$ cat src/rtl/sys_pkg.sv
// Shared constants for the syscall path: instruction and syscall codes,
// FSM state encoding, and the read-request decode helper.
package sys_pkg;

    localparam logic [31:0] SYSCALL_ID  = 32'd26;
    localparam logic [31:0] SYS_DISPLAY = 32'd1;
    localparam logic [31:0] SYS_READ    = 32'd5;

    localparam logic [1:0] ST_IDLE = 2'd0;
    localparam logic [1:0] ST_WAIT = 2'd1;
    localparam logic [1:0] ST_RESP = 2'd2;

    function automatic logic is_read_req(input logic [31:0] id,
                                         input logic [31:0] code,
                                         input logic [31:0] read_code);
        return (id == SYSCALL_ID) && (code == read_code);
    endfunction

endpackage

$ cat src/rtl/sys_fifo.sv
// Synchronous FIFO holding console input words. Head is presented
// combinationally on dout. Push when full and pop when empty are ignored.
module sys_fifo #(
    parameter int WIDTH = 32,
    parameter int DEPTH = 8
) (
    input  logic                       clk,
    input  logic                       reset,
    input  logic                       push,
    input  logic                       pop,
    input  logic [WIDTH-1:0]           din,
    output logic [WIDTH-1:0]           dout,
    output logic                       full,
    output logic                       empty,
    output logic [$clog2(DEPTH):0]     count
);

    localparam int AW = $clog2(DEPTH);
    localparam logic [AW:0] DEPTH_CNT = (AW+1)'(DEPTH);

    logic [WIDTH-1:0] mem [DEPTH];
    logic [AW-1:0]    wr_ptr;
    logic [AW-1:0]    rd_ptr;
    logic [AW:0]      cnt;
    logic             push_ok;
    logic             pop_ok;

    assign full    = (cnt == DEPTH_CNT);
    assign empty   = (cnt == '0);
    assign push_ok = push && !full;
    assign pop_ok  = pop && !empty;
    assign dout    = mem[rd_ptr];
    assign count   = cnt;

    // Storage array; contents need no reset since count gates visibility.
    always_ff @(posedge clk) begin
        if (push_ok) begin
            mem[wr_ptr] <= din;
        end
    end

    // Pointers wrap naturally because DEPTH is a power of two.
    always_ff @(posedge clk or negedge reset) begin
        if (!reset) begin
            wr_ptr <= '0;
            rd_ptr <= '0;
            cnt    <= '0;
        end else begin
            if (push_ok) begin
                wr_ptr <= wr_ptr + 1'b1;
            end
            if (pop_ok) begin
                rd_ptr <= rd_ptr + 1'b1;
            end
            case ({push_ok, pop_ok})
                2'b10:   cnt <= cnt + 1'b1;
                2'b01:   cnt <= cnt - 1'b1;
                default: cnt <= cnt;
            endcase
        end
    end

endmodule

$ cat src/rtl/syscall_input.sv
// Console-input responder for the read syscall. Words arrive from a
// producer through a valid/ready FIFO; a read syscall pops one word onto rd
// with a one-cycle rd_valid strobe, stalling the processor while the FIFO
// is empty.
//
// Build option: define SYSCALL_INPUT_ECHO_EN to print every delivered word
// (decimal) in simulation while rd_valid is high. Timing is unaffected.
//
// state   | meaning
// IDLE    | no outstanding read, rd_valid low
// WAIT    | read seen on empty FIFO, stall high until a word arrives
// RESP    | word just delivered, rd_valid high for this cycle
module syscall_input
    import sys_pkg::*;
#(
    parameter int          WIDTH     = 32,
    parameter int          DEPTH     = 8,
    parameter logic [31:0] READ_CODE = SYS_READ
) (
    input  logic                   clk,
    input  logic                   reset,
    input  logic                   in_valid,
    input  logic [WIDTH-1:0]       in_data,
    output logic                   in_ready,
    input  logic [31:0]            instr_ID,
    input  logic [31:0]            rs,
    output logic [WIDTH-1:0]       rd,
    output logic                   rd_valid,
    output logic                   stall,
    output logic [$clog2(DEPTH):0] count
);

    logic [1:0]       state;
    logic             req;
    logic             take;
    logic             full;
    logic             empty;
    logic [WIDTH-1:0] head;

    assign req      = is_read_req(instr_ID, rs, READ_CODE);
    assign in_ready = !full;

    // Pop the head whenever the FSM is about to deliver it. The FIFO count
    // seen here is pre-edge, so a same-edge push cannot satisfy a read.
    always_comb begin
        take = 1'b0;
        case (state)
            ST_WAIT: take = !empty;
            default: take = req && !empty;
        endcase
    end

    sys_fifo #(
        .WIDTH (WIDTH),
        .DEPTH (DEPTH)
    ) u_fifo (
        .clk   (clk),
        .reset (reset),
        .push  (in_valid),
        .pop   (take),
        .din   (in_data),
        .dout  (head),
        .full  (full),
        .empty (empty),
        .count (count)
    );

    // Read FSM and registered outputs; RESP behaves like IDLE so that
    // back-to-back reads give back-to-back strobes.
    always_ff @(posedge clk or negedge reset) begin
        if (!reset) begin
            state    <= ST_IDLE;
            rd       <= '0;
            rd_valid <= 1'b0;
            stall    <= 1'b0;
        end else begin
            case (state)
                ST_WAIT: begin
                    if (!empty) begin
                        rd       <= head;
                        rd_valid <= 1'b1;
                        stall    <= 1'b0;
                        state    <= ST_RESP;
                    end
                end
                default: begin
                    if (req) begin
                        if (!empty) begin
                            rd       <= head;
                            rd_valid <= 1'b1;
                            state    <= ST_RESP;
                        end else begin
                            rd_valid <= 1'b0;
                            stall    <= 1'b1;
                            state    <= ST_WAIT;
                        end
                    end else begin
                        rd_valid <= 1'b0;
                        state    <= ST_IDLE;
                    end
                end
            endcase
        end
    end

`ifdef SYSCALL_INPUT_ECHO_EN
    // Echo each delivered word to the simulation console.
    always @(posedge clk) begin
        if (reset && rd_valid) begin
            $display("%0d", rd);
        end
    end
`else
`endif

endmodule

$ cat config.mk
export PLATFORM = asap7
export DESIGN_NAME = syscall_input
export DESIGN_NICKNAME = d
export VERILOG_FILES = /design/src/rtl/sys_pkg.sv /design/src/rtl/sys_fifo.sv /design/src/rtl/syscall_input.sv
export SDC_FILE = /design/constraint.sdc
export NUM_CORES = 1
export LEC_CHECK = 0
export ABC_AREA = 1
export BUFFER_PORTS_ARGS = -buffer_cell BUFx2_ASAP7_75t_R
export CAP_MARGIN = 20
export CORE_ASPECT_RATIO = 1.25
export CORE_MARGIN = 2
export CORE_UTILIZATION = 50
export CORNER = BC
export CTS_BUF_LIST = BUFx16f_ASAP7_75t_R
export DETAILED_ROUTE_END_ITERATION = 8
export PLACE_DENSITY_LB_ADDON = 0.05
export SYNTH_ARGS = -nofsm -noshare
export SYNTH_HDL_FRONTEND = slang
export SYNTH_SLANG_ARGS = --single-unit
$ cat constraint.sdc
# times in ps, capacitances in fF
create_clock -name clk -period 320 [get_ports clk]
set_input_delay 32 -clock clk [delete_from_list [all_inputs] [get_ports clk]]
set_output_delay 32 -clock clk [all_outputs]
set_load 5 [all_outputs]
== Word level (Yosys, flattened, before mapping) ==
Memories as Yosys holds them, arrays and structs flattened.
Cells that the tools add are included.

* Memory bits (writable): 256
* Input port bits: 99
* Register bits: 46
* Memories kept: 1

{| class="wikitable"
|+ Memories
! name !! words !! bits a word !! read ports !! clocked after Yosys merged registers in !! wr ports !! line !! source
|-
| u_fifo.mem || 8 || 32 || 1 || 0 || 1 || sys_fifo.sv:21 || <nowiki>logic [WIDTH-1:0] mem [DEPTH];</nowiki>
|}

* Multiplexer cells: 19
* Equal/unequal tests: 7
* Add/subtract/negate cells: 4
* Reductions and logical operators: 11

{| class="wikitable"
|+ Operators by type and width
! kind !! number
|-
| 2-to-1 mux 32 bit || 3
|-
| == test 32 x 3 -> 1 bit (second input constant) || 1
|-
| == test 32 x 5 -> 1 bit (second input constant) || 1
|-
| 2-to-1 mux 1 bit || 11
|-
| 2-to-1 mux 2 bit || 4
|-
| one-hot mux 4 bit (2 select lines) || 1
|-
| adder 3 x 1 -> 3 bit (second input constant) || 2
|-
| nonzero test 2 bit || 3
|-
| adder 4 x 1 -> 4 bit (second input constant) || 1
|-
| == test 2 x 1 -> 1 bit (second input constant) || 2
|-
| == test 4 bit (second input constant) || 1
|-
| logical AND 1 bit || 4
|-
| zero test 4 bit || 1
|-
| subtractor 4 x 1 -> 4 bit (second input constant) || 1
|-
| AND reduction 3 bit || 1
|-
| == test 2 bit (second input constant) || 1
|-
| zero test 1 bit || 2
|-
| inequality test 2 bit (second input constant) || 1
|}

== Logic depth before layout (Yosys ltp) ==
Gate-level depths: netlist of run 1.

* Depth in word-level cells: 7
* Mapped depth: 14
* Mapped depth without buffers: 14

== Cells and area by module ==
A second synthesis of run 1 with hierarchy kept.

* Cell total of the unflattened synthesis: 1,802
* Area total of the unflattened synthesis: 230.014 sq um

{| class="wikitable"
|+ Modules (own cells, without submodules)
! module !! times used !! area each (sq um) !! cells an instance !! sequential area each (sq um)
|-
| sys_fifo || 1 || 187.309 || 1,461 || 78.440
|-
| syscall_input || 1 || 42.705 || 341 || 13.268
|}

== Least setup slack after synthesis of run 1 ==
Ideal clock, no wire load.

* Path type: register to register
* Start: register u_fifo.cnt[3], in the netlist u_fifo.count[3]
* End: register u_fifo.cnt[2], in the netlist u_fifo.count[2]
* Stages on the path, launching flop included: 11
* Slack: 75.9 ps
* Data required time: 304.9 ps
* Data arrival time: 229.0 ps
* Cells stage by stage: DFFASRHQNx1 > INVx2 > NAND2x2 > AND2x4 > NOR3x1 > FAx1 > XOR2x2 > INVx1 > AOI21x1 > NOR2x1 > NOR2x1

* Elaborated cells between the ends (all ways): 12

{| class="wikitable"
|+ RTL lines
! what !! line !! source
|-
| start, declared || sys_fifo.sv:24 || <nowiki>logic [AW:0] cnt;</nowiki>
|-
| start signal, assigned || sys_fifo.sv:56 || <nowiki>2'b10: cnt <= cnt + 1'b1;</nowiki>
|-
| start signal, assigned || sys_fifo.sv:57 || <nowiki>2'b01: cnt <= cnt - 1'b1;</nowiki>
|-
| start signal, assigned || sys_fifo.sv:58 || <nowiki>default: cnt <= cnt;</nowiki>
|-
| == test 4 bit (*) || sys_fifo.sv:28 || <nowiki>assign full = (cnt == DEPTH_CNT);</nowiki>
|-
| zero test 1 bit (*) || n/a ||
|-
| named net in_ready || syscall_input.sv:24 || <nowiki>output logic in_ready,</nowiki>
|-
| logical AND 1 bit (*) || sys_fifo.sv:30 || <nowiki>assign push_ok = push && !full;</nowiki>
|-
| == test 2 x 1 -> 1 bit / == test 2 bit (equally long branches) || sys_fifo.sv:55 || <nowiki>case ({push_ok, pop_ok})</nowiki>
|-
| one-hot mux 4 bit (2 select lines) / nonzero test 2 bit (equally long branches) || n/a ||
|}

Mark *: on every way through the listed nets, which the timed path passes. The rest lies on a longest branch.
A chain may end at the register's enable or synchronous reset.

== Worst setup path after layout of run 1 ==
* Start: register u_fifo.cnt[2], in the netlist u_fifo.count[2]
* End: memory u_fifo.mem[7][0]

* Word-level cells in the longest chain between the ends: 5

{| class="wikitable"
|+ RTL lines
! what !! line !! source
|-
| == test 4 bit || sys_fifo.sv:28 ||
|-
| zero test 1 bit || sys_fifo.sv:30 ||
|-
| logical AND 1 bit || sys_fifo.sv:30 ||
|-
| 2-to-1 mux 1 bit || sys_fifo.sv:37 || <nowiki>if (push_ok) begin</nowiki>
|-
| 2-to-1 mux 1 bit (not written as such) || sys_fifo.sv:38 || <nowiki>mem[wr_ptr] <= din;</nowiki>
|-
| end, declared || sys_fifo.sv:21 ||
|}

Every way passes these cells.

==> impl_metrics.json, run 1 <==
{
  "status": "finished, final reports clean",
  "cp.required_ps": 366,
  "pin_count": 138,
  "cts_num_sinks": 301,
  "drive_above_1_share_pct": 30.75,
  "cts-hold-fix-buffers": 32,
  "rr_startpoint": "u_fifo.count[2]$_DFFE_PN0P_",
  "netlist_area_um2": 200.0,
  "rows": 82,
  "synth_flop_cell": "DFFHQNx1",
  "critPathCaptureType": "flip-flop",
  "placedCellCount": 1767,
  "core_um2": 394.5,
  "maxSlewHeadroom_pct": 31.94,
  "hold_violations": 0,
  "final_cells": 1829,
  "grt_pass1_wl_mm": 6.588,
  "synth_cell_types": 27,
  "cts_buffers": 17,
  "final_nets": 1754,
  "grt.m3_usage_pct": 16.65,
  "cts_resized": 0,
  "worst_pin_slew_ps": 217.8,
  "slew_viol_final": 0,
  "fmax_mhz": 3762,
  "cp-start-kind": "flip-flop",
  "clkTransAtPathRegs_ps": 15,
  "fin_setup_tns_ps": 0,
  "avgViaCountPerCell": 7.329,
  "yosysWarnings": 1,
  "vdd_drop_max_mv": 6.685,
  "clock_latency_ps": 58,
  "m4_usage_pct": 1.599,
  "n_antenna_cell": 0,
  "min_period_ps": 265.8,
  "htreeDepth": 1,
  "die_x_um": 21.89,
  "power_density_nw_per_um2": 25990,
  "drc_errors": 0,
  "globalRouteOverflowTotal": 0,
  "dr.pass1.iters": 3,
  "synth_async_sr_flop_share_pct": 14.95,
  "p_leak_uw": 0.1427,
  "ys_seq_elements": 301,
  "skew_ps": 6.000,
  "reg2regPathDepth": 9,
  "critical_path.max_fanout": 30,
  "start_util_pct": 50.69,
  "drt_iter0_drc": 200,
  "cts_tree": "built",
  "cts_setup_buffers": 0,
  "design_area_um2": 220.5,
  "yosysSeqAreaShare_pct": 45.86,
  "wl_mm": 4.277,
  "startpoint": "u_fifo.count[2]$_DFFE_PN0P_",
  "gp_congestion": 0.5450,
  "critPathKind": "flip-flop to flip-flop",
  "postPlaceCellArea_um2": 211.7,
  "regArea_um2": 91.71,
  "grt_use_total_pct": 8.645,
  "fillers": 2089,
  "design.die.area_um2": 576.9,
  "max_cap_violations": 0,
  "m2_usage_pct": 22.14,
  "clockBufferDepth": 3,
  "synthCells": 1493,
  "die_y_um": 26.36,
  "wl_per_cell_um": 2.338,
  "grt_pass1_vias": 12060,
  "synth_area_per_cell_um2": 0.1339,
  "arrival_ps": 312,
  "io_buffers": 137,
  "grt_max_degree": 130,
  "fin_crit_sh_pct": 83.06,
  "dpl.hpwl_mm": 2.611,
  "multi_input_area_um2": 96.56,
  "ant_nets": 0,
  "grt_most_used_layer": "M2",
  "r2r_slack_ps": 54,
  "setup_viol": 0,
  "dr_total_vias": 13410,
  "cts_root_buffer": "BUFx16f",
  "hold_class": "primary input to async pin",
  "rsz0062_at_grt": "no",
  "synthToLayoutAreaGrowth_pct": 10.28
}
worst paths after layout:
check / endpoint
worst min-delay path: rd[4]$_DFFE_PN0P_
worst max register to register: u_fifo.mem[7][0]$_DFFE_PP_
max in group asynchronous: rd[16]$_DFFE_PN0P_
min in group clk: u_fifo.mem[3][23]$_DFFE_PP_
worst max-delay path: u_fifo.mem[7][0]$_DFFE_PP_
worst min register to register: rd[8]$_DFFE_PN0P_
cell families after synthesis:
group	after synthesis	share of synthesized area, %
AOI/OAI and AO/OA	655	31.16
xor gates and xnor gates	7	0.5614
adders and majority gates	1	0.1021
buffers and inverters	162	5.833
DFF	301	45.86
other	1	0.02187
and+or+nand+nor	366	16.46
synth_stat cells, types with 7 or more instances:
| master | instances | area share, % |
|---|---|---|
| NOR2x1 | 54 | 2.4 |
| OA21x2 | 256 | 13 |
| NAND2x2 | 9 | 0.66 |
| BUFx2 | 68 | 2.5 |
| INVx1 | 55 | 1.2 |
| NAND2x1 | 288 | 13 |
| AO21x1 | 355 | 16 |
| DFFASRHQNx1 | 45 | 8.5 |
| BUFx6f | 10 | 0.73 |
| DFFHQNx1 | 256 | 37 |
| OAI21x1 | 38 | 2.2 |
| AND2x2 | 7 | 0.31 |
| BUFx3 | 25 | 1.1 |
metrics by stage:
stage	setup slack [ps]	total power, uW	hold WS [ps]	utilization, %
after floorplan	75.92	4577	15.10	-
after global placement	56.67	4728	37.91	53.65
after detailed placement	53.88	4741	38.23	53.65
after CTS	63.50	5747	5.456	55.90
after global routing	43.68	5896	5.623	55.90
final	54.21	5732	4.108	55.90
area by class of cell:
cell class                 instances  share of cell area, %
inverter                          57                  1.170
timing repair buffer             203                  7.438
tie                               45                 0.8925
sequential                       301                  41.58
multi-input combinational       1029                  43.79
clock buffer                      17                  2.473
clock inverter                    13                 0.4892
tap                              164                  2.168
worst max-delay path, cell delays in order, from the launching register on:
cell and delay (ps):
DFFASRHQNx1 50, AND3x4 30, NAND2x2 11, AND2x4 20, INVx3 9, NOR2x2 20
NAND2x2 30, BUFx6f 29, NAND2x1 16, OA21x2 17
state kept, by name, summed over array words and instances (netlist names):
signal         count
u_fifo.wr_ptr      3
stall              1
u_fifo.count       4
rd_valid           1
rd                32
u_fifo.rd_ptr      3
state              1
u_fifo.mem       256
metal layers:
layer  wire, um  part of all wire (%)  vias up
M1            -                     -     5263
M2         1895                    44     7498
M3         1970                    46      546
M4          298                   7.0       98
M5          113                   2.6        0
M6            0                     0        0
M7            0                     0        -
power by group:
| part | switching [uW] | internal, uW |
|---|---|---|
| Clock | 515 | 504 |
| Combinational | 762 | 1110 |
| Sequential | 400 | 2440 |
cell usage in the layout, fill, tap and decap left out:
cell	synthesis	final
BUFx3	25	15
INVx2	1	5
AND2x2	7	7
INVx3	1	3
FAx1	1	1
AND3x1	3	3
AO32x1	1	1
XOR2x2	6	6
NAND2x2	9	9
OA21x2	256	256
BUFx16f	0	17
AND3x4	1	1
BUFx2	68	169
BUFx6f	10	19
DFFASRHQNx1	45	45
AOI21x1	5	5
NOR3x1	2	2
INVx8	0	1
TIEHIx1	1	45
CKINVDCx11	0	1
NOR2x1	54	54
NAND2x1	288	288
DFFHQNx1	256	256
NOR2x2	1	1
INVx1	55	60
AO21x1	355	355
AND2x4	1	1
OAI21x1	38	38
XNOR2x2	1	1
Power figures use the tool's default switching activity.
==> run 2: changes to the inputs <==
- clock period: 320 -> 220 ps (I/O delays scaled with it)
==> run 2 against run 1 <==
Effect of this change: the run now ends with setup timing unresolved; clock power is 47% higher; worst hold slack better by 0.71 ps; fmax is 2.4% higher; via count is 4.6% higher; critical path depth is 3 lower; die area stayed put; sequential power is 46% higher; largest power group unchanged.
==> impl_metrics.json, run 2 (synthesis gave the netlist of run 1 again) <==
{
  "die_y_um": 26.36,
  "preCtsSetupSlack_ps": -2.781,
  "gp_congestion": 0.5441,
  "cts_buffers": 17,
  "min_period_ps": 259.5,
  "multi_input_area_um2": 97.47,
  "dr_total_vias": 14020,
  "setup_viol": 34,
  "cts_tree": "built",
  "rsz0062_at_grt": "yes",
  "wl_m3_mm": 2.236,
  "regMostFlops": "u_fifo.mem",
  "slowest_stage": "DFFASRHQNx1",
  "crit_buf_inv": 1,
  "worst_pin_slew_ps": 188.7,
  "drive_above_1_share_pct": 35.42,
  "n_antenna_cell": 0,
  "grt_pass1_vias": 12520,
  "crit_family": "compound AO/OA/AOI/OAI gates",
  "regArea_um2": 91.71,
  "grt_pass1_wl_mm": 6.868,
  "whs_ps": 4.816,
  "fillers": 2137,
  "power_density_nw_per_um2": 37100,
  "largest_register_ffs": 256,
  "critical_path.max_fanout": 65,
  "crit_top_cell": "AO21x1",
  "start_util_pct": 50.69,
  "max_cap_violations": 0,
  "layout_common_cells": "AO21x1, NAND2x1, OA21x2, DFFHQNx1, BUFx2",
  "setup_slack_ps": -39.53,
  "hold_class": "primary input to flip-flop",
  "grt_use_total_pct": 8.996,
  "core_um2": 394.5,
  "clock_latency_ps": 60,
  "globalRouteOverflowTotal": 0,
  "clockBufferDepth": 3,
  "wl_mm": 4.572,
  "cpPeakStageDelay_ps": 59,
  "avgViaCountPerCell": 7.292,
  "final_nets": 1848,
  "critPathKind": "flip-flop to flip-flop",
  "drc_errors": 0,
  "arrival_ps": 300,
  "fin_crit_sh_pct": 118.0,
  "dr_wl_m4_um": 358,
  "p_leak_uw": 0.1566,
  "fmax_mhz": 3853,
  "io_buffers": 137,
  "design.die.area_um2": 576.9,
  "htreeDepth": 1,
  "die_x_um": 21.89,
  "clkTransAtPathRegs_ps": 15,
  "skew_ps": 6.867,
  "ant_nets": 0,
  "cts_num_sinks": 301,
  "drt_iter0_drc": 248,
  "pin_count": 138,
  "startpoint": "u_fifo.rd_ptr[0]$_DFFE_PN0P_",
  "vdd_drop_max_mv": 10.48,
  "cts_root_buffer": "BUFx16f",
  "violations": "setup timing",
  "grt_max_degree": 130,
  "cp.required_ps": 261,
  "m2Wirelength_mm": 1.883,
  "cp-start-kind": "flip-flop",
  "rows": 82,
  "synthToLayoutAreaGrowth_pct": 15.53,
  "wl_per_cell_um": 2.378,
  "dpl.hpwl_mm": 2.867,
  "min_from": "in_data[2]",
  "maxSlewHeadroom_pct": 41.04,
  "critPathCaptureType": "flip-flop",
  "final_common_cell": "AO21x1",
  "dr.pass1.iters": 3,
  "rr_startpoint": "u_fifo.rd_ptr[0]$_DFFE_PN0P_",
  "slew_viol_final": 0,
  "hold_violations": 0,
  "crit_path_cell_trace": "BUFx24 -> AO21x1 -> AO21x1 -> AO21x1 -> AO21x1 -> OAI21x1",
  "status": "finished with violations"
}
-- run 2: cell count changes in the layout (fill, tap and decap cells not counted), moves of 2 or more --
cell,delta
BUFx2,+45
BUFx3,+29
NAND2x1,-12
NAND2x2,+12
BUFx6f,+10
BUFx12f,+4
INVx1,-3
BUFx10,+2
INVx4,+2
-- run 2: stage by stage --
stage,cell area (um2),utilization (%),instances,setup TNS (ps),power (uW)
floorplan,202.7,-,1537,-1152,6679
global placement,215.8,54.69,1800,-5.349,6963
detailed placement,215.8,54.69,1800,-30.05,6984
CTS,227.7,57.71,1906,-3.494,8475
global route,231.0,58.56,1923,-754.6,8811
finish,231.0,58.56,1923,-548.7,8572
-- run 2: what timing repair did --
item | in CTS | in global routing
cloned | 0 | 5
endpoints found under the hold margin | 278 | 1
resized for setup | 1 | 29
hold buffers | 76 | 1
pin swaps | 2 | 8
setup buffers | 0 | 12
endpoints found under the setup margin | 17 | 141
-- run 2: worst min-delay path, cell delays in order --
cell and delay (ps):
BUFx2 11, BUFx2 19, OA21x2 18
-- run 2: power by group --
group / total (uW) / internal [uW] / leakage [uW] / switching, uW
logic: 2930 / 1750 / 0.109 / 1180
clock network: 1500 / 735 / 0.00616 / 765
registers: 4150 / 3550 / 0.0418 / 592
-- run 2: worst paths after layout --
| kind | end | slack, ps | depth (start not counted) |
|---|---|---|---|
| min | u_fifo.mem[6][2]$_DFFE_PP_ | 5 | 3 |
| min in group asynchronous | rd[6]$_DFFE_PN0P_ | 10 | 5 |
| max reg2reg | rd[12]$_DFFE_PN0P_ | -40 | 6 |
| max in group asynchronous | rd[16]$_DFFE_PN0P_ | 170 | 5 |
| min reg2reg | rd[7]$_DFFE_PN0P_ | 38 | 1 |
| max | rd[12]$_DFFE_PN0P_ | -40 | 6 |
-- run 2: layer usage --
layer  up-vias  GRT usage, %  share of wire, %
M1        5450             -                 -
M2        7829         21.78                41
M3         658         18.53                49
M4          86         1.780               7.8
M5           0         1.476               2.1
M6           0             0                 0
M7           -             0                 0
-- run 2: final cells by class --
type,instances,area share (%)
Inverter,57,1.130
Clock inverter,13,0.4039
Timing Repair Buffer,297,11.30
Sequential cell,301,39.69
Multi-Input combinational cell,1029,42.19
Clock buffer,17,2.360
Tie cell,45,0.8519
Tap cell,164,2.070
==> run 3: changes to the inputs <==
- CTS_CLUSTER_DIAMETER: unset -> 20
- clock period: 220 -> 300 ps (I/O delays scaled with it)
==> run 3 against run 2 <==
Effect of this change: the run now ends clean; combinational power decreased by 32%; first-iteration DRC count increased by 9.7%; fmax increased by 0.79%; sequential share of layout area increased by 1.8 points; via count decreased by 4.1%; clock power decreased by 25%; die area unchanged; non-clock buffer count decreased by 89; core utilization decreased by 2.5 points; sequential power decreased by 27%; global-route usage decreased by 0.30 points; critical path depth increased by 3.
==> impl_metrics.json, run 3 (synthesis gave the netlist of run 1 again) <==
{
  "cp-start-kind": "flip-flop",
  "fillers": 2126,
  "cts_root_buffer": "BUFx16f",
  "start_util_pct": 50.69,
  "cts_setup_buffers": 0,
  "design.die.area_um2": 576.9,
  "die_x_um": 21.89,
  "fmax_mhz": 3884,
  "drc_errors": 0,
  "wl_per_cell_um": 2.328,
  "r2r_slack_ps": 43,
  "layout_common_cells": "AO21x1, NAND2x1, OA21x2, DFFHQNx1, BUFx2",
  "arrival_ps": 307,
  "slew_viol_final": 0,
  "critPathCaptureType": "flip-flop",
  "final_nets": 1759,
  "min_period_ps": 257.5,
  "io_buffers": 137,
  "dr.pass1.iters": 4,
  "maxSlewHeadroom_pct": 44.80,
  "final_util_pct": 56.01,
  "dpl.hpwl_mm": 2.699,
  "max_cap_violations": 0,
  "largest_register_ffs": 256,
  "pin_count": 138,
  "rows": 82,
  "htreeDepth": 1,
  "final_common_cell": "AO21x1",
  "fin_setup_tns_ps": 0,
  "ant_nets": 0,
  "hold_class": "primary input to async pin",
  "vdd_drop_max_mv": 10.00,
  "rsz0062_at_grt": "no",
  "clockBufferDepth": 3,
  "reg2regPathDepth": 9,
  "grt_max_degree": 73,
  "power_density_nw_per_um2": 27760,
  "synthToLayoutAreaGrowth_pct": 10.51,
  "clock_latency_ps": 59,
  "skew_ps": 7.006,
  "setup_viol": 0,
  "critPathKind": "flip-flop to flip-flop",
  "design_area_um2": 221.0,
  "worst_pin_slew_ps": 176.6,
  "n_antenna_cell": 0,
  "placedCellCount": 1772,
  "grt_pass1_wl_mm": 6.632,
  "clkTransAtPathRegs_ps": 14,
  "r2r_end": "u_fifo.mem[1][26]$_DFFE_PP_",
  "globalRouteOverflowTotal": 0,
  "p_leak_uw": 0.1436,
  "rr_startpoint": "u_fifo.count[2]$_DFFE_PN0P_",
  "core_um2": 394.5,
  "dr_total_vias": 13450,
  "grt_pass1_vias": 12180,
  "cts_num_sinks": 301,
  "final_cells": 1834,
  "drive_above_1_share_pct": 31.32,
  "gp_congestion": 0.5438,
  "cts_buffers": 17,
  "die_y_um": 26.36,
  "regMostFlops": "u_fifo.mem",
  "wl_mm": 4.269,
  "critical_path.max_fanout": 22,
  "hold_violations": 0,
  "status": "finished, final reports clean",
  "postPlaceCellArea_um2": 212.1,
  "grt_use_total_pct": 8.697,
  "avgViaCountPerCell": 7.335,
  "fin_crit_sh_pct": 85.83,
  "cp.required_ps": 349,
  "drt_iter0_drc": 272,
  "cts_tree": "built"
}
[run 3: cell types whose count changed in the layout (fill, tap and decap cells not counted), moves of 4 or more]
cell     before  now
BUFx2       214  169
BUFx3        44   21
NAND2x1     276  288
NAND2x2      21    9
BUFx6f       29   18
BUFx12f       4    0
[run 3: worst max path at each step]
stage	start	endpoint	slack [ps]
2_1_floorplan	u_fifo.count[3]$_DFFE_PN0P_	u_fifo.count[2]$_DFFE_PN0P_	56
3_3_place_gp	instr_ID[3]	u_fifo.count[2]$_DFFE_PN0P_	39
3_5_place_dp	instr_ID[3]	u_fifo.count[2]$_DFFE_PN0P_	36
4_1_cts	u_fifo.count[2]$_DFFE_PN0P_	u_fifo.mem[1][28]$_DFFE_PP_	46
5_1_grt	u_fifo.count[2]$_DFFE_PN0P_	u_fifo.mem[1][28]$_DFFE_PP_	32
6_report	u_fifo.count[2]$_DFFE_PN0P_	u_fifo.mem[1][26]$_DFFE_PP_	43
[run 3: critical path, stage by stage (launching register included)]
cell and delay, ps:
DFFASRHQNx1 51, AND3x4 31, NAND2x2 11, AND2x4 20
INVx3 9, NOR2x2 20, NAND2x2 31, BUFx6f 29
NAND2x1 14, OA21x2 17
[run 3: power by group]
part | switching [uW] | internal (uW)
Sequential | 425 | 2610
Combinational | 812 | 1180
Clock | 570 | 546
[run 3: layout make-up]
class / count / area, um2 / area share, %
Sequential cell: 301 / 91.71 / 41.50
Timing Repair Buffer: 208 / 16.78 / 7.594
Clock buffer: 17 / 5.453 / 2.468
Tie cell: 45 / 1.968 / 0.8907
Multi-Input combinational cell: 1029 / 96.56 / 43.70
Inverter: 57 / 2.581 / 1.168
Clock inverter: 13 / 1.152 / 0.5212
Tap cell: 164 / 4.782 / 2.164
[run 3: metrics by stage]
| stage | setup slack [ps] | hold slack [ps] | total power, uW |
|---|---|---|---|
| floorplan | 55.92 | 13.10 | 4882 |
| global placement | 39.16 | 37.81 | 5042 |
| detailed placement | 35.55 | 38.18 | 5054 |
| CTS | 45.84 | 3.033 | 6158 |
| global route | 32.36 | 1.565 | 6318 |
| finish | 42.50 | 2.685 | 6135 |
[run 3: per-layer routing]
layer / GRT usage (%) / wire length, um / up-vias
M2: 21.53 / 1813 / 7513
M5: 1.695 / 109 / 0
M1: - / - / 5273
M7: 0 / 0 / -
M3: 17.35 / 2023 / 577
M4: 1.699 / 322 / 90
M6: 0 / 0 / 0
[run 3: repair_timing]
item                                    CTS  global route
resized for setup                         0             0
hold endpoints to repair                256             0
hold buffers                             32             0
endpoints found under the setup margin    0             0
